--- src/rtl/fifo_wr_arbiter.sv ---
// Round-robin, per-burst owner of the FIFO write port; grant registered (1-cycle arbitration latency).
// Backpressure: owner ready = ~fifo_full_i combinationally, stalled beats keep the grant.
module fifo_wr_arbiter #(
    parameter int NUM_REQ    = 4,
    parameter int DATA_WIDTH = 32,
    parameter int MAX_BURST  = 16
) (
    input  logic                          wr_clk,
    input  logic                          reset_n,
    input  logic                          arb_en_i,
    input  logic [NUM_REQ-1:0]            req_valid_i,
    input  logic [NUM_REQ-1:0]            req_last_i,
    input  logic [NUM_REQ*DATA_WIDTH-1:0] req_data_i,
    output logic [NUM_REQ-1:0]            req_ready_o,
    input  logic                          fifo_full_i,
    output logic                          fifo_wr_en_o,
    output logic [DATA_WIDTH-1:0]         fifo_wr_data_o,
    output logic [NUM_REQ-1:0]            grant_o,
    output logic                          busy_o,
    output logic [7:0]                    beat_cnt_o
);
    localparam int                 PTR_W     = $clog2(NUM_REQ);
    localparam logic [0:0]         ST_IDLE   = 1'b0;
    localparam logic [0:0]         ST_BURST  = 1'b1;
    localparam logic [7:0]         LAST_CNT  = 8'(MAX_BURST - 1);
    localparam logic [PTR_W-1:0]   PTR_RST   = PTR_W'(NUM_REQ - 1);
    localparam logic [PTR_W:0]     NREQ_W    = (PTR_W+1)'(NUM_REQ);
    localparam logic [NUM_REQ-1:0] GRANT_LSB = {{(NUM_REQ-1){1'b0}}, 1'b1};

    logic [0:0]            state_q, state_d;
    logic [NUM_REQ-1:0]    grant_q, grant_d;
    logic [PTR_W-1:0]      rr_ptr_q, rr_ptr_d;
    logic [7:0]            beat_cnt_q, beat_cnt_d;

    logic                  pick_vld;
    logic [PTR_W-1:0]      pick_idx;
    logic [PTR_W:0]        cand;
    logic                  owner_vld;
    logic                  owner_last;
    logic [DATA_WIDTH-1:0] owner_dat;
    logic                  in_burst;
    logic                  accept;
    logic                  burst_end;

    // Search rr_ptr+1, rr_ptr+2, ... wrapping; the first valid requester wins.
    always_comb begin
        pick_vld = 1'b0;
        pick_idx = '0;
        cand     = '0;
        for (int k = 1; k <= NUM_REQ; k++) begin
            cand = {1'b0, rr_ptr_q} + (PTR_W+1)'(k);
            if (cand >= NREQ_W) begin
                cand = cand - NREQ_W;
            end
            if (!pick_vld && req_valid_i[cand[PTR_W-1:0]]) begin
                pick_vld = 1'b1;
                pick_idx = cand[PTR_W-1:0];
            end
        end
    end

    always_comb begin
        owner_dat = '0;
        for (int i = 0; i < NUM_REQ; i++) begin
            if (grant_q[i]) begin
                owner_dat = owner_dat | req_data_i[i*DATA_WIDTH +: DATA_WIDTH];
            end
        end
    end

    assign owner_vld  = |(req_valid_i & grant_q);
    assign owner_last = |(req_last_i & grant_q);
    assign in_burst   = (state_q == ST_BURST);
    assign accept     = reset_n && in_burst && owner_vld && !fifo_full_i;
    assign burst_end  = accept && (owner_last || (beat_cnt_q == LAST_CNT));

    always_comb begin
        state_d    = state_q;
        grant_d    = grant_q;
        rr_ptr_d   = rr_ptr_q;
        beat_cnt_d = beat_cnt_q;
        if (state_q == ST_IDLE) begin
            if (arb_en_i && pick_vld) begin
                state_d    = ST_BURST;
                grant_d    = GRANT_LSB << pick_idx;
                rr_ptr_d   = pick_idx;
                beat_cnt_d = '0;
            end
        end else if (burst_end) begin
            // Counter clears here, which is also where MAX_BURST=256 would wrap it.
            state_d    = ST_IDLE;
            grant_d    = '0;
            beat_cnt_d = '0;
        end else if (accept) begin
            beat_cnt_d = beat_cnt_q + 8'd1;
        end
    end

    always_ff @(posedge wr_clk) begin
        if (!reset_n) begin
            state_q    <= ST_IDLE;
            grant_q    <= '0;
            rr_ptr_q   <= PTR_RST;
            beat_cnt_q <= '0;
        end else begin
            state_q    <= state_d;
            grant_q    <= grant_d;
            rr_ptr_q   <= rr_ptr_d;
            beat_cnt_q <= beat_cnt_d;
        end
    end

    assign req_ready_o    = (reset_n && in_burst && !fifo_full_i) ? grant_q : '0;
    assign fifo_wr_en_o   = accept;
    assign fifo_wr_data_o = reset_n ? owner_dat : '0;
    assign grant_o        = grant_q;
    assign busy_o         = in_burst;
    assign beat_cnt_o     = beat_cnt_q;

endmodule

--- config.mk ---
export PLATFORM = ihp-sg13g2
export DESIGN_NAME = fifo_wr_arbiter
export DESIGN_NICKNAME = d
export VERILOG_FILES = /design/src/rtl/fifo_wr_arbiter.sv
export SDC_FILE = /design/constraint.sdc
export NUM_CORES = 1
export LEC_CHECK = 0
export ABC_AREA = 1
export BUFFER_PORTS_ARGS = -buffer_cell sg13g2_buf_4
export CAP_MARGIN = 25
export CORE_AREA = 18 18 160 93
export DETAILED_ROUTE_END_ITERATION = 8
export DIE_AREA = 0 0 178 111
export GPL_TIMING_DRIVEN = 0
export PLACE_DENSITY = 0.73
export SLEW_MARGIN = 20
export SYNTH_ARGS = -nofsm -noshare
export SYNTH_HDL_FRONTEND = slang
export SYNTH_SLANG_ARGS = --single-unit
--- constraint.sdc ---
create_clock -name wr_clk -period 1.15 [get_ports wr_clk]
set_input_delay 0.345 -clock wr_clk [delete_from_list [all_inputs] [get_ports wr_clk]]
set_output_delay 0.345 -clock wr_clk [all_outputs]
set_load 0.05 [all_outputs]
# Word level (Yosys, flattened, before mapping)
# Index checks and enable logic that the tools add are counted.
[classes]
addsub = 9
n_lt_le_gt_ge = 8
eq_ne = 3
n_shift = 1
mux = 36
bitwise = 6
n_reduce_logical = 20
[ops]
columns = ["op", "count"]
rows = [
  ["$mux 32", 5],
  ["$or 32x32->32", 3],
  ["$mux 8", 4],
  ["$mux 2", 8],
  ["$mux 4", 4],
  ["$ge 3x3->1 const B", 4],
  ["$lt 2x3->1 const B", 4],
  ["$mux 1", 11],
  ["$logic_and 1x1->1", 9],
  ["$add 8x1->8 const B", 1],
  ["$and 4x4->4", 2],
  ["$bmux 1 s2", 4],
  ["$eq 8x4->1 const B", 1],
  ["$reduce_or 4->1", 2],
  ["$sub 2x1->2 const B", 4],
  ["$add 2x2->3 const B", 2],
  ["$reduce_and 2->1", 3],
  ["$logic_not 1->1", 4],
  ["$shl 1x2->4 const A", 1],
  ["$add 2x1->3 const B", 1],
  ["$add 2x3->3 const B", 1],
  ["$ne 3x1->1 const B", 1],
  ["$ne 2x1->1 const B", 1],
  ["$reduce_bool 2->1", 1],
  ["2 further kinds", 2],
]
[totals]
register_bits = 15
inputBits = 140
output_inout_bits = 50
wordCells = 87

# Logic depth before layout (Yosys ltp)
# Gate-level depths: netlist of the first run.
[logic_depth]
ltp_word = 18
ltp_mapped = 12
depth_no_buf = 12

# Worst setup path before layout of the first run
# OpenSTA, ideal clock, no wires.
[synth_timing]
path_type = "register to output"
start = "register grant_q[2] (netlist: grant_o[2])"
end = "output fifo_wr_data_o[22]"
arrival_time_ns = 1.131
slack_ns = -0.326
path_stages_with_launch = 7
n_path_buf = 2
path_cell_list = "dfrbpq_1 > buf_4 > buf_1 > nand2_1 > o21ai_1 > a221oi_1 > nor2_1"
[synth_via]
elab_chain_cells = 4
[synth_rtl]
columns = ["element", "line", "text"]
rows = [
  ["from (decl)", "31", "logic [NUM_REQ-1:0] grant_q, grant_d;"],
  ["from (signal assigned)", "107", "grant_q <= grant_d;"],
  ["$mux 32 (*)", "65", "if (grant_q[i]) begin"],
  ["$or 32x32->32", "66", "owner_dat = owner_dat | req_data_i[i*DATA_WIDTH +: DATA_WIDTH];"],
  ["$mux 32 (*)", "65", ""],
  ["$mux 32 (*)", "115", "assign fifo_wr_data_o = reset_n ? owner_dat : '0;"],
  ["to (decl)", "17", "output logic [DATA_WIDTH-1:0] fifo_wr_data_o,"],
]
# Every way passes the cells marked *; elsewhere a longest branch is shown, timed or not.

# Worst setup path in the final report of the first run
[layout_timing]
start = "register grant_q[2] (netlist: grant_o[2])"
end = "output fifo_wr_data_o[2]"
# Same word-level chain as after synthesis.

==> results of run 1 <==
==> per-stage QoR <==
| stage | TNS [ns] | utilization (%) |
|---|---|---|
| 2_1_floorplan | -2.51 | - |
| 3_3_place_gp | -11.27 | 63.7 |
| 3_5_place_dp | -17.59 | 65.1 |
| 4_1_cts | -5.30 | 82.3 |
| 5_1_grt | -9.79 | 85.1 |
| 6_report | -7.05 | 85.1 |
==> area by class of cell <==
cell class / count / area [um^2]
Sequential cell: 15 / 749
Buffer: 18 / 495
Inverter: 53 / 318
Timing Repair Buffer: 252 / 4270
Clock inverter: 1 / 5.44
Multi-Input combinational cell: 243 / 2570
Fill cell: 324 / 1510
Tie cell: 15 / 109
Clock buffer: 7 / 132
==> worst max path at each step <==
stage,startpoint,to,slack (ns),depth (start not counted)
3_5_place_dp,reset_n,fifo_wr_data_o[24],-0.60,8
3_3_place_gp,reset_n,grant_o[0],-0.42,9
6_report,grant_o[2],fifo_wr_data_o[2],-0.20,8
5_1_grt,grant_o[2],fifo_wr_data_o[2],-0.26,8
2_1_floorplan,fifo_full_i,fifo_wr_en_o,-0.11,4
4_1_cts,grant_o[2],fifo_wr_data_o[3],-0.16,8
==> cells by family (layout without fill, tap and decap cells) <==
logic type             Yosys count  in the layout
XOR/XNOR                         3              3
flip-flops                      15             15
other                            1             15
buffers and inverters           73            331
AO/OA/AOI/OAI                   84             84
AND/OR/NAND/NOR                156            156
==> worst max-delay path, delay by kind of cell, from the launching register on <==
family	cells	cell delay (ns)
AO/OA/AOI/OAI	2	0.19
flip-flops	1	0.20
buffers and inverters	4	0.35
AND/OR/NAND/NOR	2	0.12
==> registers in the layout (all words and copies together), names as in the netlist <==
register	flops
rr_ptr_q	2
busy_o	1
grant_o	4
beat_cnt_o	8
==> metal layers <==
metal,GRT usage (%),vias to the layer above,wire length [um]
Metal1,-,1650,-
Metal2,28.2,1557,9260
Metal3,19.1,138,8310
Metal4,0,4,871
Metal5,0,-,10
==> cells in the final DEF (no fill, tap or decap) <==
| master | netlist | layout |
|---|---|---|
| a21oi_1 | 11 | 7 |
| a21oi_2 | 0 | 4 |
| a221oi_1 | 33 | 33 |
| a22oi_1 | 1 | 1 |
| and3_1 | 1 | 1 |
| buf_1 | 16 | 34 |
| buf_16 | 0 | 17 |
| buf_2 | 1 | 4 |
| buf_4 | 2 | 153 |
| buf_8 | 1 | 69 |
| dfrbpq_1 | 15 | 7 |
| dfrbpq_2 | 0 | 8 |
| inv_1 | 51 | 48 |
| inv_2 | 2 | 3 |
| inv_4 | 0 | 2 |
| inv_8 | 0 | 1 |
| nand2_1 | 70 | 43 |
| nand2_2 | 7 | 34 |
| nand3_1 | 4 | 4 |
| nand3b_1 | 1 | 1 |
| nand4_1 | 1 | 1 |
| nor2_1 | 53 | 6 |
| nor2_2 | 3 | 50 |
| nor2b_1 | 6 | 3 |
| nor2b_2 | 0 | 3 |
| nor3_2 | 3 | 9 |
| nor4_1 | 1 | 1 |
| o21ai_1 | 39 | 39 |
| tiehi | 1 | 15 |
| xnor2_1 | 2 | 2 |
| xor2_1 | 1 | 1 |
==> repair_timing <==
action,CTS,global route
setup buffers,38,9
resized for setup,172,36
endpoints found under the setup margin,51,51
pin swaps,40,28
==> power groups by stage <==
stage / Sequential (mW) / Combinational (mW) / Clock, mW
6_report: 0.780 / 1.67 / 0.522
5_1_grt: 0.782 / 1.75 / 0.551
4_1_cts: 0.777 / 1.53 / 0.524
3_5_place_dp: 0.779 / 1.12 / 0
3_3_place_gp: 0.779 / 1.07 / 0
2_1_floorplan: 0.809 / 0.562 / 0
==> results_dict.tcl, run 1 <==
set metrics [dict create \
    crit_path_start_kind "flip-flop" \
    instances_no_fill 604 \
    synth_top_area_share_pct 21.3 \
    grt_pass1_vias 3375 \
    ant_nets 0 \
    die_area_mm2 0.0198 \
    synth_area_mm2 0.00344 \
    pwr-share-comb_pct 56.2 \
    cts_hold_buf 0 \
    nets 743 \
    preCtsSetupSlack_ns -0.596 \
    cp_common_cell "buf_8" \
    synth-seq-cells 15 \
    initial_core_util_pct 33.8 \
    rr_startpoint "rr_ptr_q[0]" \
    hold_start "beat_cnt_o[1]" \
    period_share_pct 118 \
    rsz0062_at_grt "true" \
    synthMuxAreaShare_pct 0 \
    dp_hpwl_um 13600 \
    viasPerCell 5.54 \
    sequentialPowerShare_pct 26.2 \
    grt_pass1_wl_um 25500 \
    cap_violations 0 \
    syn_inst 332 \
    root_buffer "buf_8" \
    first_pass_iters 4 \
    wl_per_cell_um 30.5 \
    drive_above_1_share_pct 59.1 \
    violations "setup timing" \
    synth_comb_area_leader "simple AND/OR/NAND/NOR gates" \
    peakVddDrop_v 0.00440 \
    reg2regPathDepth 12 \
    hold_class "flip-flop to flip-flop" \
    critPathRequiredTime_ns 0.81 \
    drc 0 \
    yosys-top-cells-area "dfrbpq_1, nand2_1, a221oi_1" \
    num_tap_cells 0 \
    fmax_mhz 739 \
    cp_max_fo 7 \
    holdWs_ns 0.319 \
    grt_max_degree 9 \
    path_cells "buf_16, buf_1, buf_8, nand2_1, o21ai_1, a221oi_1, nor2_2, buf_8" \
    final_area_mm2 0.00866 \
    hold_viol 0 \
    dp_cells 554 \
    status "finished with violations" \
    crit_type "flip-flop to output pin" \
    powerDensity_mw_per_mm2 343 \
    cts_sinks 15 \
    fin_skew_ns 0.00557 \
    groute.usage.overall_pct 11.6 \
    min_delay_worst_endpoint "beat_cnt_o[1]" \
    grt_overflow 0 \
    r2r_setup_slack_ns -0.17 \
    cp_slowest_cell "dfrbpq_2" \
    synth_compound_area_share_pct 27.4 \
    cts_tree "done" \
    ys_seq_area_share_pct 21.3 \
    hold_path_depth 2 \
    io_pins 190 \
    path_clk_slew_ns 0.03 \
    tightest_slew_ns 0.212 \
    vias 3349 \
    synth_xor_area_share_pct 1.27 \
    placed_area_mm2 0.00662 \
    yosys.area.top_type "dfrbpq_1" \
    switching_share_pct 33.2 \
    grt_antenna_before_repair 0 \
    cts_buffer_depth 2 \
    io_buffer_count 189 \
    placementRows 19 \
    cp.arrival_ns 1.01 \
    power_mw 2.97 \
    leakagePower_nw 232 \
    intPower_mw 1.99 \
    synthTopCellsByCount "nand2_1, nor2_1, inv_1, o21ai_1, a221oi_1" \
    yosysWarnings 1 \
    fp.dieW_um 178 \
    setup_viol 50 \
    diodes 0 \
    syn_avg_cell_area_um2 10.4 \
    slew_headroom_pct 91.5 \
    power_switching_uw 986 \
    routed_wl_um 18500 \
    worst_slack_ns -0.203 \
    reg2reg_to "grant_o[3]" \
    synthFlopType "dfrbpq_1" \
    numCtsBuffers 5 \
    period_needed_ns 1.35 \
    synth.distinct_cells 26 \
    coreArea_mm2 0.0102 \
    gp_congestion 0.610 \
    die_h_um 111 \
    slew_viol_final 0 \
    yosysMostFrequentCell "nand2_1" \
    drt_iter0_drc 200 \
    drv_fanout 0 \
    syn2layout_area_growth_pct 152 \
    htree_levels 2 \
    critPathCaptureType "output pin" \
    cpPeakStageDelay_ns 0.20 \
    synth-simple-area-share_pct 36.1 \
    clockPowerShare_pct 17.5 \
    insertion_delay_ns 0.14 \
]
No activity file was read; power rests on OpenSTA's default activity.
==> run 2, diff against run 1 <==
clock period = 1.24 ns   (was 1.15 ns; I/O delays follow)
==> results_dict.tcl, run 2 (synthesis gave the netlist of run 1 again) <==
set metrics [dict create \
    rr_startpoint "grant_o[3]" \
    intPower_mw 1.83 \
    drc 0 \
    status "finished with violations" \
    tightest_slew_ns 0.230 \
    peakVddDrop_v 0.00370 \
    die_h_um 111 \
    hold_viol 0 \
    io_buffer_count 189 \
    nets 754 \
    grt_pass1_wl_um 25800 \
    cts_hold_buf 0 \
    critPathCaptureType "output pin" \
    fmax_mhz 681 \
    gp_congestion 0.608 \
    groute.usage.overall_pct 11.8 \
    insertion_delay_ns 0.14 \
    fp.dieW_um 178 \
    drt_iter0_drc 282 \
    dp_hpwl_um 13500 \
    wl_per_cell_um 31.6 \
    cap_violations 0 \
    placementRows 19 \
    reg2regPathDepth 13 \
    grt_antenna_before_repair 0 \
    io_pins 190 \
    reg2reg_to "busy_o" \
    drive_above_1_share_pct 58.0 \
    final_area_mm2 0.00864 \
    htree_levels 2 \
    powerDensity_mw_per_mm2 318 \
    ant_nets 0 \
    leakagePower_nw 231 \
    setup_viol 49 \
    die_area_mm2 0.0198 \
    cts_tree "done" \
    slew_headroom_pct 90.8 \
    cp.arrival_ns 1.10 \
    cts_buffer_depth 2 \
    path_clk_slew_ns 0.03 \
    root_buffer "buf_8" \
    slew_viol_final 0 \
    placed_area_mm2 0.00660 \
    holdWs_ns 0.317 \
    coreArea_mm2 0.0102 \
    r2r_setup_slack_ns -0.12 \
    preCtsSetupSlack_ns -0.581 \
    cp-startpoint "grant_o[2]" \
    crit_path_start_kind "flip-flop" \
    cp_max_fo 8 \
    numCtsBuffers 5 \
    vias 3453 \
    viasPerCell 5.61 \
    final_common_cell "buf_4" \
    final_cell_mix "buf_4, buf_8, inv_1" \
    sequentialPowerShare_pct 26.4 \
    violations "setup timing" \
    critPathRequiredTime_ns 0.87 \
    switching_share_pct 33.4 \
    first_pass_iters 4 \
    crit_type "flip-flop to output pin" \
    num_tap_cells 0 \
    worst_slack_ns -0.228 \
    drv_fanout 0 \
    grt_max_degree 9 \
    period_share_pct 118 \
    diodes 0 \
    power_switching_uw 915 \
    period_needed_ns 1.47 \
    finalSetupTns_ns -4.93 \
    largest_register_ffs 8 \
    initial_core_util_pct 33.8 \
    grt_overflow 0 \
    fin_skew_ns 0.00258 \
    grt_pass1_vias 3492 \
    clockPowerShare_pct 17.4 \
    power_mw 2.74 \
    endpoint "fifo_wr_data_o[16]" \
    routed_wl_um 19500 \
    cts_sinks 15 \
    pwr-share-comb_pct 56.2 \
    hold_class "flip-flop to flip-flop" \
    fill_cells 340 \
    rsz0062_at_grt "true" \
    syn2layout_area_growth_pct 151 \
]
-- run 2: changes by cell type in the layout (fill, tap and decap cells not counted), sizes merged --
cell  before  now
buf      277  288
-- run 2: how the worst min path moves through the flow --
| stage | cells after the start | from | slack (ns) | end |
|---|---|---|---|---|
| after floorplan | 2 | rr_ptr_q[1] | 0.38 | rr_ptr_q[1] |
| after global placement | 2 | beat_cnt_o[1] | 0.31 | beat_cnt_o[1] |
| after detailed placement | 2 | beat_cnt_o[3] | 0.32 | beat_cnt_o[3] |
| after CTS | 2 | beat_cnt_o[3] | 0.32 | beat_cnt_o[3] |
| after global routing | 2 | beat_cnt_o[3] | 0.33 | beat_cnt_o[3] |
| final | 2 | beat_cnt_o[3] | 0.32 | beat_cnt_o[3] |
-- run 2: metal layers --
| layer | vias to the layer above | wire, um | global-route usage (%) |
|---|---|---|---|
| Metal2 | 1623 | 9560 | 27.6 |
| Metal1 | 1671 | - | - |
| Metal4 | 0 | 1120 | 0.785 |
| Metal3 | 159 | 8770 | 19.7 |
| Metal5 | - | 0 | 0 |
-- run 2: what timing repair did --
action                     CTS  global route
resized for setup          155            51
setup buffers               43            12
setup endpoints to repair   50            51
pin swaps                   26            30
-- run 2: power by group through the flow --
stage | registers, mW | logic (mW) | clock network [mW]
final | 0.724 | 1.54 | 0.477
after global routing | 0.726 | 1.61 | 0.512
after CTS | 0.717 | 1.36 | 0.483
after detailed placement | 0.721 | 1.03 | 0
after global placement | 0.721 | 0.991 | 0
after floorplan | 0.748 | 0.516 | 0
-- run 2: layout make-up --
cell class              instances  area [um^2]  share of cell area (%)
tie cells                      15          109                    1.26
clock inverters                 1         5.44                  0.0630
plain buffers                  18          466                    5.40
flip-flops and latches         15          749                    8.68
inverters                      53          314                    3.63
repair buffers                263         4310                    49.9
clock buffers                   7          132                    1.53
multi-input cells             243         2550                    29.6
-- run 2: worst max-delay path: stages (launching register included) --
cell and delay, ns:
dfrbpq_2 0.21, buf_16 0.09, buf_16 0.07, buf_16 0.07, nand2_2 0.03, o21ai_1 0.08
a221oi_1 0.18, nor2_2 0.11, buf_8 0.11
-- run 2: stage by stage --
stage | cells | utilization [%]
floorplan | 346 | -
global placement | 535 | 63.5
detailed placement | 554 | 64.9
CTS | 603 | 81.2
global route | 615 | 84.9
finish | 615 | 84.9
==> run 3, diff against run 2 <==
CORE_AREA = 18 18 171 98   (was 18 18 160 93)
DIE_AREA = 0 0 189 116   (was 0 0 178 111)
PLACE_DENSITY = unset   (was 0.73)
==> results_dict.tcl, run 3 (synthesis gave the netlist of run 1 again) <==
set metrics [dict create \
    status "finished with violations" \
    violations "setup timing" \
    metal4_length_um 612 \
    wl_per_cell_um 28.2 \
    rr_startpoint "grant_o[2]" \
    syn2layout_area_growth_pct 155 \
    grt_max_degree 9 \
    die_area_mm2 0.0219 \
    cp-startpoint "grant_o[2]" \
    leakagePower_nw 294 \
    initial_core_util_pct 29.8 \
    first_pass_iters 4 \
    diodes 0 \
    critPathCaptureType "output pin" \
    num_tap_cells 0 \
    drt-metal2-wl_um 10200 \
    cp_common_cell "buf_8" \
    path_cells "buf_16, buf_1, buf_8, nand2_1, o21ai_1, a221oi_1, nor2_2, buf_8" \
    rsz0062_at_grt "true" \
    cts_sinks 15 \
    viasPerCell 5.33 \
    coreArea_mm2 0.0115 \
    numCtsBuffers 5 \
    peakVddDrop_v 0.00596 \
    cap_violations 0 \
    htree_levels 2 \
    cp_max_fo 6 \
    drc 0 \
    drt_iter0_drc 181 \
    hold_start "beat_cnt_o[3]" \
    final_cell_mix "buf_4, buf_8, buf_1" \
    largest_register_ffs 8 \
    hold_viol 0 \
    dp_hpwl_um 13200 \
    cp_slowest_cell "dfrbpq_2" \
    top_layer_used "Metal4" \
    critPathRequiredTime_ns 0.87 \
    vias 3301 \
    grt_pass1_vias 3309 \
    cts_hold_buf 0 \
    io_buffer_count 189 \
    period_needed_ns 1.37 \
    groute.usage.overall_pct 10.0 \
    dp_cells 554 \
    final_common_cell "buf_4" \
    nets 758 \
    insertion_delay_ns 0.14 \
    fin_skew_ns 0.00300 \
    tightest_slew_ns 0.223 \
    die_h_um 116 \
    routed_wl_um 17500 \
    crit_type "flip-flop to output pin" \
    grt_antenna_before_repair 0 \
    crit_path_start_kind "flip-flop" \
    cts_tree "done" \
    cpPeakStageDelay_ns 0.20 \
    hold_class "flip-flop to flip-flop" \
    placementRows 20 \
    gp_congestion 0.583 \
    cts_buffer_depth 2 \
    setup_viol 49 \
    fp.dieW_um 189 \
    root_buffer "buf_8" \
    ant_nets 0 \
    drive_above_1_share_pct 58.0 \
    cp.arrival_ns 1.00 \
    finalSetupTns_ns -3.31 \
    instances_no_fill 619 \
    path_clk_slew_ns 0.02 \
    wl_metal3_um 6630 \
    fmax_mhz 730 \
    slew_viol_final 0 \
    io_pins 190 \
    crit_family "buffers and inverters" \
    critical_path_buf_inv_count 4 \
    grt_pass1_wl_um 25100 \
    period_share_pct 110 \
    drv_fanout 0 \
    grt_overflow 0 \
    worst_slack_ns -0.130 \
    slew_headroom_pct 91.1 \
    powerDensity_mw_per_mm2 307 \
]
-- run 3: changes by cell type in the layout (fill, tap and decap cells not counted), moves of 2 or more --
cell,change
inv_4,-3
buf_2,-2
nand2_1,-10
buf_1,+9
nor2b_2,-2
buf_16,+5
buf_8,-5
buf_4,-3
nand2_2,+10
nor2b_1,+2
inv_2,+3
-- run 3: cell type report --
cell class | count | area (um^2)
buffer | 18 | 546
clock buffer | 7 | 132
clock inverter | 1 | 5.44
fill | 514 | 2760
inverter | 53 | 316
multi-input combinational | 243 | 2580
sequential | 15 | 748
tie | 15 | 109
timing repair buffer | 267 | 4340
-- run 3: final timing paths --
kind | endpoint | slack (ns) | cells after the start
setup / recovery | fifo_wr_data_o[1] | -0.13 | 8
hold / removal | beat_cnt_o[3] | 0.32 | 2
setup reg to reg | beat_cnt_o[2] | -0.11 | 10
hold reg to reg | beat_cnt_o[3] | 0.32 | 2
-- run 3: per-stage QoR --
stage / worst slack, ns / hold slack (ns) / power [mW] / cell area, um^2 / utilization, %
after floorplan: -0.0511 / 0.381 / 1.26 / 3710 / -
after global placement: -0.390 / 0.308 / 1.72 / 6460 / 56.0
after detailed placement: -0.563 / 0.320 / 1.74 / 6600 / 57.2
after CTS: -0.0888 / 0.326 / 2.56 / 8390 / 72.7
after global routing: -0.196 / 0.350 / 2.81 / 8780 / 76.1
final: -0.130 / 0.325 / 2.69 / 8780 / 76.1
-- run 3: what timing repair did --
| item | 4_1_cts | 5_1_grt |
|---|---|---|
| gates resized for setup | 170 | 46 |
| endpoints found under the setup margin | 49 | 51 |
| pin swaps | 27 | 34 |
| setup buffers | 44 | 19 |
| endpoints found under the hold margin | 0 | 0 |
-- run 3: report_power, final --
part	switching [mW]	total [mW]	internal, mW
combinational	0.683	1.51	0.829
sequential	0.0285	0.723	0.695
clock	0.139	0.456	0.316
-- run 3: worst register-to-register path: stages (launching register included) --
cell and delay (ns):
dfrbpq_2 0.20, buf_16 0.09, buf_1 0.09, buf_8 0.08, nand2_1 0.03, and3_1 0.12, nand3_1 0.15, nand2_2 0.11
nand2_2 0.11, buf_1 0.11, nor3_2 0.11
-- run 3: layer usage --
layer	vias to the layer above	global-route usage (%)
Metal2	1545	26.8
Metal1	1676	-
Metal4	0	0.531
Metal3	80	14.2
Metal5	-	0
